===== config.mk =====
export PLATFORM = asap7
export DESIGN_NAME = acc_sequencer
export DESIGN_NICKNAME = d
export VERILOG_FILES = /design/src/rtl/acc_seq_pkg.sv /design/src/rtl/sat_accumulator.sv /design/src/rtl/acc_sequencer.sv
export SDC_FILE = /design/constraint.sdc
export NUM_CORES = 1
export LEC_CHECK = 0
export BUFFER_PORTS_ARGS = -buffer_cell BUFx2_ASAP7_75t_R
export CELL_PAD_IN_SITES_DETAIL_PLACEMENT = 0
export CELL_PAD_IN_SITES_GLOBAL_PLACEMENT = 1
export CORE_MARGIN = 2
export CORE_UTILIZATION = 51
export CORNER = TC
export CTS_CLUSTER_SIZE = 25
export DETAILED_ROUTE_END_ITERATION = 8
export PLACE_DENSITY_LB_ADDON = 0.1
export SLEW_MARGIN = 20
export SYNTH_ARGS = -nofsm -noshare
export SYNTH_HDL_FRONTEND = slang
export SYNTH_SLANG_ARGS = --single-unit
export TNS_END_PERCENT = 50

===== constraint.sdc =====
# times in ps, capacitances in fF
create_clock -name clk -period 830 [get_ports clk]
set_clock_uncertainty 20 [all_clocks]
set_input_delay 0 -clock clk [delete_from_list [all_inputs] [get_ports clk]]
set_output_delay 0 -clock clk [all_outputs]
set_load 5 [all_outputs]

===== src/rtl/acc_seq_pkg.sv =====
// Shared types and arithmetic helpers for the dense-layer accumulation sequencer.
// Holds the FSM state encoding, default data widths and the saturating narrow.
package acc_seq_pkg;

    localparam int DEF_DATA_W = 16;
    localparam int DEF_ACC_W  = DEF_DATA_W + 8;

    typedef enum logic [1:0] {
        IDLE   = 2'd0,
        ACCUM  = 2'd1,
        OUTPUT = 2'd2,
        DONE   = 2'd3
    } state_t;

    // Clamp a full-width sum into the signed DATA_W output range; no rounding or shift.
    function automatic logic signed [DEF_DATA_W-1:0] sat_to_data(input logic signed [DEF_ACC_W-1:0] v);
        logic signed [DEF_ACC_W-1:0] hi;
        logic signed [DEF_ACC_W-1:0] lo;
        hi = {{(DEF_ACC_W-DEF_DATA_W+1){1'b0}}, {(DEF_DATA_W-1){1'b1}}};
        lo = ~hi;
        if (v > hi)
            sat_to_data = {1'b0, {(DEF_DATA_W-1){1'b1}}};
        else if (v < lo)
            sat_to_data = {1'b1, {(DEF_DATA_W-1){1'b0}}};
        else
            sat_to_data = v[DEF_DATA_W-1:0];
    endfunction

endpackage


===== src/rtl/sat_accumulator.sv =====
// Full-width signed accumulator with synchronous clear; sum_sat is the saturated value
// of (acc + in_data), so the caller can capture a result that includes the current term.
module sat_accumulator
    import acc_seq_pkg::*;
#(
    parameter int DATA_W = DEF_DATA_W,
    parameter int ACC_W  = DEF_ACC_W
) (
    input  logic                     clk,
    input  logic                     rst_n,
    input  logic                     clear,
    input  logic                     enable,
    input  logic signed [DATA_W-1:0] in_data,
    output logic signed [DATA_W-1:0] sum_sat
);

    logic signed [ACC_W-1:0] acc;
    logic signed [ACC_W-1:0] sum;

    assign sum     = acc + {{(ACC_W-DATA_W){in_data[DATA_W-1]}}, in_data};
    assign sum_sat = sat_to_data(sum);

    always_ff @(posedge clk) begin
        if (!rst_n)
            acc <= '0;
        else if (clear)
            acc <= '0;
        else if (enable)
            acc <= sum;
    end

endmodule


===== src/rtl/acc_sequencer.sv =====
// Sequences N_OUT dot products of N_TERMS signed terms each, presenting one saturated
// result per neuron over valid/ready; in_ready/out_valid are pure registered-state decodes.
module acc_sequencer
    import acc_seq_pkg::*;
#(
    parameter int DATA_W  = DEF_DATA_W,
    parameter int N_TERMS = 136,
    parameter int N_OUT   = 16,
    parameter int ACC_W   = DATA_W + 8,
    parameter int TIDX_W  = 8,
    parameter int OIDX_W  = 4
) (
    input  logic                     clk,
    input  logic                     rst_n,
    input  logic                     start,
    input  logic                     abort,
    input  logic                     in_valid,
    input  logic signed [DATA_W-1:0] in_data,
    output logic                     in_ready,
    output logic [TIDX_W-1:0]        term_idx,
    output logic [OIDX_W-1:0]        out_idx,
    output logic                     out_valid,
    output logic [DATA_W-1:0]        out_data,
    input  logic                     out_ready,
    output logic                     busy,
    output logic                     done
);

    state_t state;
    state_t state_nxt;

    logic beat;
    logic last_beat;
    logic last_out;
    logic acc_clr;
    logic acc_en;
    logic signed [DATA_W-1:0] sum_sat;

    assign in_ready  = (state == ACCUM);
    assign out_valid = (state == OUTPUT);
    assign busy      = (state != IDLE);
    assign done      = (state == DONE);

    assign beat      = in_valid && in_ready;
    assign last_beat = beat && (term_idx == TIDX_W'(N_TERMS-1));
    assign last_out  = (out_idx == OIDX_W'(N_OUT-1));

    always_ff @(posedge clk) begin
        if (!rst_n)
            state <= IDLE;
        else
            state <= state_nxt;
    end

    always_comb begin
        state_nxt = state;
        acc_clr   = 1'b0;
        acc_en    = 1'b0;
        if (abort) begin
            state_nxt = IDLE;
            acc_clr   = 1'b1;
        end else begin
            case (state)
                IDLE: begin
                    if (start) begin
                        state_nxt = ACCUM;
                        acc_clr   = 1'b1;
                    end
                end
                ACCUM: begin
                    if (beat) begin
                        acc_en = 1'b1;
                        if (last_beat)
                            state_nxt = OUTPUT;
                    end
                end
                OUTPUT: begin
                    if (out_ready) begin
                        if (last_out) begin
                            state_nxt = DONE;
                        end else begin
                            state_nxt = ACCUM;
                            acc_clr   = 1'b1;
                        end
                    end
                end
                DONE: state_nxt = IDLE;
                default: state_nxt = IDLE;
            endcase
        end
    end

    // Counters and the result register; out_idx deliberately sticks at N_OUT-1 after a pass.
    always_ff @(posedge clk) begin
        if (!rst_n || abort) begin
            term_idx <= '0;
            out_idx  <= '0;
            out_data <= '0;
        end else begin
            case (state)
                IDLE: begin
                    if (start) begin
                        term_idx <= '0;
                        out_idx  <= '0;
                    end
                end
                ACCUM: begin
                    if (beat) begin
                        term_idx <= last_beat ? '0 : term_idx + TIDX_W'(1);
                        if (last_beat)
                            out_data <= sum_sat;
                    end
                end
                OUTPUT: begin
                    if (out_ready && !last_out)
                        out_idx <= out_idx + OIDX_W'(1);
                end
                default: ;
            endcase
        end
    end

    sat_accumulator #(
        .DATA_W (DATA_W),
        .ACC_W  (ACC_W)
    ) u_acc (
        .clk     (clk),
        .rst_n   (rst_n),
        .clear   (acc_clr),
        .enable  (acc_en),
        .in_data (in_data),
        .sum_sat (sum_sat)
    );

endmodule


==> results of run 1 <==
==> worst paths after layout <==
check	start	end	depth (start not counted)
min	in_data[8]	out_data[8]$_SDFFE_PP0P_	5
max reg2reg	u_acc.acc[0]$_SDFFE_PP0P_	out_data[1]$_SDFFE_PP0P_	13
max	u_acc.acc[0]$_SDFFE_PP0P_	out_data[1]$_SDFFE_PP0P_	13
min reg2reg	out_data[8]$_SDFFE_PP0P_	out_data[8]$_SDFFE_PP0P_	1
==> power by group through the flow <==
| stage | sequential, mW | combinational [mW] | clock (mW) |
|---|---|---|---|
| final | 0.0773 | 0.0264 | 0.0421 |
| after detailed placement | 0.0808 | 0.0246 | 0 |
| after CTS | 0.0773 | 0.0265 | 0.0427 |
| after global routing | 0.0773 | 0.0277 | 0.0453 |
| after global placement | 0.0808 | 0.0246 | 0 |
| after floorplan | 0.0804 | 0.0211 | 0 |
==> metal layers <==
metal  vias up  GRT usage [%]
M7           -              0
M3         201           11.8
M5           0           2.32
M2        2393           15.6
M4          39           2.18
M6           0              0
M1        1760              -
==> cell type report <==
cell class                      instances  area, sq um  area share, %
Multi-Input combinational cell        334         38.6           58.4
Tap cell                               78         2.27           3.44
Clock inverter                          3        0.306          0.463
Timing Repair Buffer                   79         5.76           8.71
Clock buffer                            5        0.510          0.772
Inverter                               65         2.90           4.39
Sequential cell                        54         15.7           23.8
==> synth_stat cells, types with 2 or more instances <==
master and count:
AO31x2 2, AO32x1 7, OAI21x1 6, OR5x1 5, BUFx4f 3, AOI21x1 3
OR2x4 2, AOI221x1 14, AND2x2 36, NOR3x1 2, AO221x1 2, OR2x2 11
AO21x1 22, DFFHQNx1 54, OA21x2 13, AND4x1 3, XOR2x2 17, NAND2x1 49
MAJx2 2, AND3x1 24, INVx1 62, AO22x1 12, AND5x1 4, XNOR2x1 7
NOR2x1 6, INVx2 2, OR4x1 4, BUFx6f 3, OR3x1 10, XNOR2x2 26
BUFx2 12, OA22x2 3, OA211x2 31, BUFx8 3
==> per-stage QoR <==
stage / setup slack (ps) / cells
finish: 284 / 618
global route: 262 / 618
global placement: 289 / 584
detailed placement: 280 / 584
floorplan: 350 / 476
CTS: 282 / 618
==> what timing repair did <==
action | in CTS | in global routing
hold buffers | 26 | 0
setup endpoints to repair | 0 | 0
endpoints found under the hold margin | 36 | 0
resized for setup | 0 | 0
==> cell usage in the layout, fill, tap and decap left out, types with 13 or more instances in the layout <==
cell,synthesis,final
XNOR2x2,26,26
OA21x2,13,13
AOI221x1,14,14
NAND2x1,49,49
XOR2x2,17,17
BUFx2,12,79
AND3x1,24,24
AO21x1,22,22
AND2x2,36,36
INVx1,62,62
DFFHQNx1,54,54
OA211x2,31,31
==> worst max-delay path, delay by kind of cell, from the launching register on <==
family | cells | cell delay (ps)
flip-flops | 1 | 76
buffers and inverters | 1 | 17
XOR/XNOR | 1 | 31
AND/OR/NAND/NOR | 3 | 105
AO/OA/AOI/OAI | 5 | 188
adder cells (fa/ha/maj) | 3 | 96
==> sequential cells by signal, summed over array words and instances, names as in the netlist <==
register / count
u_acc.acc: 24
term_idx: 8
out_idx: 4
out_data: 16
state: 2
==> cell families (layout without fill, tap and decap cells) <==
kind of cell               after synthesis  after routing
adders and majority gates                3              3
and+or+nand+nor                        161            161
buffers and inverters                   88            152
xor gates and xnor gates                50             50
DFF                                     54             54
AOI/OAI and AO/OA                      120            120
==> results.py, run 1 <==
metrics = {
    "outcome": {
        "status": "completed",
    },
    "routing": {
        "post-route-drc-count": 0,
        "ant_nets": 0,
        "wl_m4_um": 97,
        "top_layer": "M5",
        "drt_iter0_markers": 137,
        "drt_wl_total_um": 1210,
        "via_per_inst": 7.11,
        "dr_total_vias": 4393,
        "route.detailed.wl_per_inst_um": 1.95,
        "first_pass_iters": 4,
        "m3WireLength_um": 540,
        "routedLengthm2_um": 527,
    },
    "clock_tree": {
        "postCtsSetupRepairBufs": 0,
        "cts.clk_slew.worst_paths_ps": 33,
        "cts_tree": "built",
        "htreeDepth": 2,
        "clk_latency_ps": 63,
        "cts.sinks": 54,
        "clk_path_buf_depth": 2,
        "numCtsBuffers": 5,
        "clockRootBuffer": "BUFx4",
    },
    "yosys": {
        "synth_comb_area_leader": "compound AO/OA/AOI/OAI gates",
        "synth_cells": 476,
        "synth_area_leaders": "DFFHQNx1, NAND2x1, XNOR2x2",
        "synthAdderAreaFrac_pct": 0.780,
        "synth_top_area_share_pct": 26.3,
        "synth_simple_gate_area_share_pct": 24.9,
        "synthArstFlopShare_pct": 0,
        "yosys_most_used_dff": "DFFHQNx1",
        "synth_area_sq_um": 59.8,
        "synth_cell_types": 48,
        "ys_seq_area_share_pct": 26.3,
        "yosys_register_bits": 54,
        "synth_xor_area_share_pct": 13.6,
        "syn_avg_cell_area_sq_um": 0.126,
        "synth_compound_area_share_pct": 25.3,
        "yosys_warnings": 1,
        "syn-num-nets": 499,
        "yosys.area.top_type": "DFFHQNx1",
    },
    "placed_design": {
        "dpl.hpwl_um": 905,
        "port_buffers": 53,
        "placed_area_sq_um": 63.4,
        "gp_congestion": 0.564,
    },
    "critical_path": {
        "reg2reg_setup_slack_ps": 284,
        "path_max_fanout": 15,
        "path_cells": "NOR2x1 > FAx1 > INVx1 > MAJx2 > MAJx2 > AO32x1 > AO21x1 > AO21x1 > XNOR2x2 > AND5x1 > AO21x1 > AND3x1 > AO32x1",
        "path_class": "reg2reg",
        "required_ps": 862,
        "cp_slowest_stage_delay_ps": 78,
        "crit_slowest_cell": "AO21x1",
        "cp_common_cell": "AO21x1",
        "startpoint_type": "register",
        "critical_path_arrival_ps": 578,
        "cp-end-kind": "register",
    },
    "power": {
        "seq_power_share_pct": 53.0,
        "total_power_uw": 146,
        "peakVddDrop_v": 0.00104,
        "p_leak_nw": 60.4,
        "p_switching_uw": 42.8,
        "combPwrFrac_pct": 18.1,
        "clockPowerShare_pct": 28.8,
        "p_sw_share_pct": 29.3,
        "p_int_uw": 103,
        "power.density_nw_per_um2": 2200,
    },
    "cells_and_area": {
        "drive_above_1_share_pct": 44.4,
        "antenna_cells": 0,
        "num-fill-cells": 624,
        "final_util_pct": 58.4,
        "nets": 562,
        "area_delta_synth_final_pct": 10.6,
        "fin_area_sq_um": 66.1,
    },
    "hold_path": {
        "hold_class": "in2reg",
    },
    "floorplanning": {
        "chipHeight_um": 14.8,
        "core_area_sq_um": 113,
        "dieArea_sq_um": 220,
        "die_w_um": 14.8,
        "initial_core_util_pct": 52.9,
        "ios": 54,
        "rows": 39,
    },
    "global_route": {
        "grt_util_all_layers_pct": 6.51,
        "grt_pass1_wl_um": 1940,
        "grt_pass1_vias": 3934,
        "grt_max_degree": 49,
        "gr-total-overflow": 0,
    },
    "sta": {
        "finalMaxSlewViolations": 0,
        "setup_viol": 0,
        "tightest_slew_ps": 220,
        "rsz0062_at_grt": "no",
        "finalHoldViolCount": 0,
        "relSlewSlack_pct": 31.2,
        "fin_tns_setup_ps": 0,
        "fin_crit_ps": 546,
        "period_share_pct": 65.7,
        "hold_ws_ps": 1.74,
        "max_freq_mhz": 1830,
    },
    "job": {
        "cap_violations": 0,
    },
}
Power figures use the tool's default switching activity.
==> run 2, diff against run 1 <==
Settings changed: ABC_AREA set to 1, CORE_UTILIZATION 51 to 47.
Clock period 830 ps to 570 ps, I/O delays scaled along.
==> results.py, run 2 <==
metrics = {
    "routing": {
        "via_per_inst": 6.48,
        "dr_total_vias": 5310,
        "drt_iter0_markers": 81,
        "drt_wl_total_um": 1590,
        "ant_nets": 0,
        "post-route-drc-count": 0,
        "first_pass_iters": 4,
        "route.detailed.wl_per_inst_um": 1.94,
    },
    "yosys": {
        "yosys_register_bits": 54,
        "ys_seq_area_share_pct": 21.0,
        "synth_top_area_share_pct": 21.0,
        "yosys_most_used_dff": "DFFHQNx1",
        "synthTopCellsByCount": "INVx1, NAND2x1, AOI21x1, NOR2x1, AO21x1",
        "synth.most_common_cell": "INVx1",
        "synth_cells": 660,
        "synth_cell_types": 32,
        "synthArstFlopShare_pct": 0,
        "syn_avg_cell_area_sq_um": 0.114,
        "synth_area_leaders": "DFFHQNx1, NAND2x1, AOI21x1",
        "yosys_warnings": 1,
        "synth_area_sq_um": 74.9,
        "yosys.area.top_type": "DFFHQNx1",
        "syn-num-nets": 683,
    },
    "clock_tree": {
        "cts.sinks": 54,
        "cts_resized": 0,
        "numCtsBuffers": 5,
        "htreeDepth": 2,
        "clk_latency_ps": 62,
        "cts_tree": "built",
        "clockRootBuffer": "BUFx4",
        "clk_path_buf_depth": 2,
        "cts.clk_slew.worst_paths_ps": 34,
    },
    "sta": {
        "max_freq_mhz": 2150,
        "rsz0062_at_grt": "no",
        "finalMaxSlewViolations": 0,
        "tightest_slew_ps": 212,
        "period_share_pct": 81.7,
        "finalHoldViolCount": 1,
        "fin_ws_ps": 104,
        "relSlewSlack_pct": 33.7,
        "fin_crit_ps": 466,
        "fin_tns_setup_ps": 0,
        "setup_viol": 0,
        "hold_ws_ps": -0.480,
    },
    "outcome": {
        "status": "finished with violations",
        "failed_checks": "hold timing",
    },
    "cells_and_area": {
        "largest_register_ffs": 24,
        "drive_above_1_share_pct": 27.3,
        "area_delta_synth_final_pct": 9.73,
        "instances_no_fill": 820,
        "layout_common_cells": "INVx1, NAND2x1, BUFx2, AOI21x1, NOR2x1",
        "nets": 751,
        "top_register": "u_acc.acc",
        "final_util_pct": 52.8,
        "antenna_cells": 0,
        "top_regs": "u_acc.acc x24, out_data x16, term_idx x8",
        "final_common_cell": "INVx1",
        "fin_area_sq_um": 82.2,
    },
    "floorplanning": {
        "chipHeight_um": 16.6,
        "dieArea_sq_um": 276,
        "initial_core_util_pct": 48.2,
        "ios": 54,
        "core_area_sq_um": 156,
        "rows": 46,
        "die_w_um": 16.6,
    },
    "global_route": {
        "grt_pass1_vias": 5194,
        "grt_max_degree": 26,
        "gr-total-overflow": 0,
        "grt_pass1_wl_um": 2550,
        "grt_util_all_layers_pct": 6.99,
    },
    "critical_path": {
        "critical_path_arrival_ps": 494,
        "startpoint_type": "register",
        "crit_family": "simple AND/OR/NAND/NOR gates",
        "rr_startpoint": "u_acc.acc[0]$_SDFFE_PP0P_",
        "crit_slowest_cell": "DFFHQNx1",
        "path_buf_inv": 2,
        "reg2reg_setup_slack_ps": 104,
        "r2r_cells": 16,
        "cp_common_cell": "NAND2x1",
        "r2r-end": "out_data[11]$_SDFFE_PP0P_",
        "required_ps": 598,
        "cp_slowest_stage_delay_ps": 66,
        "cp-end-kind": "register",
        "path_class": "reg2reg",
        "path_cells": "INVx1 > NAND2x1 > INVx1 > FAx1 > AOI21x1 > OAI21x1 > NOR3x1 > OAI21x1 > NAND2x1 > XOR2x2 > NAND2x1 > NOR2x1 > NAND2x2 > NAND2x1 > NAND2x1 > AOI21x1",
        "path_max_fanout": 13,
    },
    "placed_design": {
        "port_buffers": 53,
        "gp_congestion": 0.560,
        "placed_area_sq_um": 79.5,
        "pre_cts_slack_ps": 102,
        "dpl.hpwl_um": 1330,
        "dp.cells": 787,
    },
    "hold_path": {
        "hold_class": "in2reg",
        "min_to": "out_data[5]$_SDFFE_PP0P_",
        "hp-start": "in_data[5]",
        "hold_depth": 5,
    },
    "power": {
        "p_leak_nw": 72.3,
        "total_power_uw": 232,
        "peakVddDrop_v": 0.00107,
        "power.density_nw_per_um2": 2820,
    },
    "job": {
        "cap_violations": 0,
    },
}
[run 2: cell count changes in the layout (fill, tap and decap cells not counted), moves of 14 or more]
cell | previous run | this run
AOI21x1 | 3 | 66
NOR2x1 | 6 | 63
OAI21x1 | 6 | 50
INVx1 | 62 | 104
NAND2x1 | 49 | 88
AO21x1 | 22 | 57
AND2x2 | 36 | 12
OA211x2 | 31 | 12
AOI221x1 | 14 | 0
[run 2: area by class of cell]
cell class              instances  area (sq um)
clock inverters                 1         0.117
repair buffers                 80          5.85
flip-flops and latches         54          15.7
well taps                      92          2.68
clock buffers                   6         0.714
inverters                     112          5.04
multi-input cells             475          52.1
fillers                       912          73.4
[run 2: report_power, final]
part           internal, mW  switching, mW  leakage (nW)
registers             0.112       0.000855          11.8
clock network        0.0247         0.0387          1.06
logic                0.0217         0.0339          59.4
total                 0.158         0.0735          72.3
[run 2: tightest hold or removal path, delay by kind of cell]
kind	cells	cell delay, ps
xor gates and xnor gates	2	55
buffers and inverters	1	21
AOI/OAI and AO/OA	2	25
[run 2: repair_timing]
item | in CTS | in global routing
setup buffers | 0 | 0
endpoints found under the setup margin | 0 | 0
hold buffers | 26 | 0
endpoints found under the hold margin | 23 | 0
[run 2: layer usage]
| metal | track usage [%] | up-vias | wire (um) |
|---|---|---|---|
| M6 | 0 | 0 | 0 |
| M3 | 15.0 | 169 | 802 |
| M5 | 1.42 | 0 | 40 |
| M2 | 15.1 | 2884 | 648 |
| M4 | 2.01 | 32 | 95 |
| M7 | 0 | - | 0 |
| M1 | - | 2225 | - |
[run 2: cells by family (layout without fill, tap and decap cells)]
family	Yosys count	in the layout	synth area share [%]
AOI/OAI and AO/OA	203	203	29.2
buffers and inverters	131	199	9.50
and+or+nand+nor	219	219	28.7
xor gates and xnor gates	52	52	11.3
DFF	54	54	21.0
adders and majority gates	1	1	0.272
[run 2: worst max path at each step]
stage | startpoint | endpoint | slack (ps) | depth (start not counted)
6_report | u_acc.acc[0]$_SDFFE_PP0P_ | out_data[11]$_SDFFE_PP0P_ | 104 | 16
3_5_place_dp | u_acc.acc[0]$_SDFFE_PP0P_ | out_data[0]$_SDFFE_PP0P_ | 102 | 16
3_3_place_gp | u_acc.acc[0]$_SDFFE_PP0P_ | out_data[2]$_SDFFE_PP0P_ | 108 | 16
2_1_floorplan | u_acc.acc[0]$_SDFFE_PP0P_ | out_data[5]$_SDFFE_PP0P_ | 147 | 17
4_1_cts | u_acc.acc[0]$_SDFFE_PP0P_ | out_data[0]$_SDFFE_PP0P_ | 101 | 16
5_1_grt | u_acc.acc[0]$_SDFFE_PP0P_ | out_data[0]$_SDFFE_PP0P_ | 77 | 16
==> run 3, diff against run 2 <==
Clock period 570 ps to 430 ps, I/O delays scaled along.
==> results.py, run 3 (synthesis results as in run 2) <==
metrics = {
    "outcome": {
        "status": "completed",
    },
    "sta": {
        "max_freq_mhz": 2380,
        "fin_crit_ps": 420,
        "finalHoldViolCount": 0,
        "rsz0062_at_grt": "yes",
        "tightest_slew_ps": 150,
        "finalMaxSlewViolations": 0,
        "relSlewSlack_pct": 53.1,
        "setup_viol": 0,
        "period_share_pct": 97.8,
        "fin_tns_setup_ps": 0,
    },
    "global_route": {
        "grt_pass1_wl_um": 2650,
        "grt_max_degree": 24,
        "gr-total-overflow": 0,
        "grt_pass1_vias": 5325,
        "grt_util_all_layers_pct": 7.25,
    },
    "cells_and_area": {
        "final_util_pct": 54.6,
        "top_regs": "u_acc.acc x24, out_data x16, term_idx x8",
        "top_register": "u_acc.acc",
        "largest_register_ffs": 24,
        "drive_above_1_share_pct": 30.6,
        "final_common_cell": "INVx1",
        "fin_area_sq_um": 84.9,
        "instances_no_fill": 846,
        "area_delta_synth_final_pct": 13.4,
        "nets": 776,
        "antenna_cells": 0,
        "layout_common_cells": "INVx1, NAND2x1, BUFx2, AOI21x1, NOR2x1",
    },
    "routing": {
        "post-route-drc-count": 0,
        "wl_m4_um": 102,
        "drt_iter0_markers": 112,
        "drt_wl_total_um": 1640,
        "via_per_inst": 6.54,
        "ant_nets": 0,
        "first_pass_iters": 4,
        "route.detailed.wl_per_inst_um": 1.94,
        "m3WireLength_um": 812,
        "dr_total_vias": 5531,
        "routedLengthm2_um": 691,
    },
    "critical_path": {
        "startpoint_type": "register",
        "critical_path_arrival_ps": 447,
        "cp-end-kind": "register",
        "cp_common_cell": "NAND2x1",
        "required_ps": 457,
        "path_class": "reg2reg",
        "crit_family": "simple AND/OR/NAND/NOR gates",
        "path_cells": "XOR2x2 > NOR2x1 > NAND2x1 > NOR3x1 > OAI21x1 > NAND2x1 > XOR2x2 > NAND2x1 > NOR2x1 > NAND2x2 > BUFx6f > AOI21x1 > NAND2x1 > AOI21x1",
        "path_max_fanout": 6,
        "path_buf_inv": 1,
        "crit_slowest_cell": "DFFHQNx1",
        "rr_startpoint": "u_acc.acc[7]$_SDFFE_PP0P_",
        "cp-startpoint": "u_acc.acc[7]$_SDFFE_PP0P_",
        "cp_slowest_stage_delay_ps": 79,
    },
    "clock_tree": {
        "clk_path_buf_depth": 2,
        "htreeDepth": 2,
        "cts.clk_slew.worst_paths_ps": 34,
        "cts_tree": "built",
        "clk_latency_ps": 64,
        "cts.sinks": 54,
        "clockRootBuffer": "BUFx4",
        "numCtsBuffers": 5,
    },
    "power": {
        "peakVddDrop_v": 0.00150,
        "p_leak_nw": 77.3,
        "power.density_nw_per_um2": 3650,
        "total_power_uw": 310,
    },
    "job": {
        "cap_violations": 0,
    },
    "floorplanning": {
        "die_w_um": 16.6,
        "dieArea_sq_um": 276,
        "rows": 46,
        "chipHeight_um": 16.6,
        "ios": 54,
        "initial_core_util_pct": 48.2,
        "core_area_sq_um": 156,
    },
    "placed_design": {
        "gp_congestion": 0.561,
        "placed_area_sq_um": 80.6,
        "dp.cells": 798,
        "dpl.hpwl_um": 1360,
        "port_buffers": 53,
    },
    "hold_path": {
        "hold_class": "in2reg",
        "hp-start": "in_data[9]",
    },
}
==> run 3: cell types whose count changed in the layout (fill, tap and decap cells not counted), moves of 2 or more <==
cell and change:
BUFx6f +3, NOR2x2 +2, BUFx2 +5, BUFx3 +17
NOR2x1 -2, INVx2 +2, INVx1 -2
==> run 3: final timing paths <==
| path | slack (ps) | cells after the start | endpoint |
|---|---|---|---|
| setup / recovery | 10 | 14 | out_data[1]$_SDFFE_PP0P_ |
| hold reg to reg | 39 | 1 | out_idx[1]$_SDFFE_PP0P_ |
| setup reg to reg | 10 | 14 | out_data[1]$_SDFFE_PP0P_ |
| hold / removal | 2 | 5 | u_acc.acc[9]$_SDFFE_PP0P_ |
==> run 3: layer usage <==
metal,GRT usage (%),part of all wire [%]
M2,16.4,42
M3,15.0,49
M4,1.92,6.2
M5,1.58,2.2
M6,0,0
M7,0,0
==> run 3: area by class of cell <==
type                       instances  area (sq um)
fill                             923          70.7
multi-input combinational        475          52.3
sequential                        54          15.8
timing repair buffer             105          8.14
inverter                         112          5.07
tap                               92          2.68
clock buffer                       6         0.627
clock inverter                     2         0.394
==> run 3: where the power goes <==
part	switching (mW)	internal (mW)	total (mW)
sequential	0.000745	0.148	0.149
combinational	0.0465	0.0307	0.0772
clock	0.0551	0.0283	0.0834
==> run 3: worst register-to-register path: stages, from the launching register on <==
cell	delay (ps)
DFFHQNx1	79
XOR2x2	52
NOR2x1	24
NAND2x1	20
NOR3x1	27
OAI21x1	20
NAND2x1	12
XOR2x2	39
NAND2x1	12
NOR2x1	18
NAND2x2	17
BUFx6f	24
AOI21x1	13
NAND2x1	14
AOI21x1	12
==> run 3: metrics by stage <==
step,hold slack (ps),worst slack (ps)
floorplan,-4.68,6.94
global placement,15.3,3.94
detailed placement,15.4,1.48
CTS,0.614,-1.77
global route,0.240,-8.18
finish,1.52,9.65
==> run 3: what timing repair did <==
item,4_1_cts,5_1_grt
gates cloned,0,1
pin swaps,5,4
gates resized for setup,1,9
hold buffers,29,2
setup buffers,2,6
hold endpoints to repair,25,2
endpoints found under the setup margin,1,15
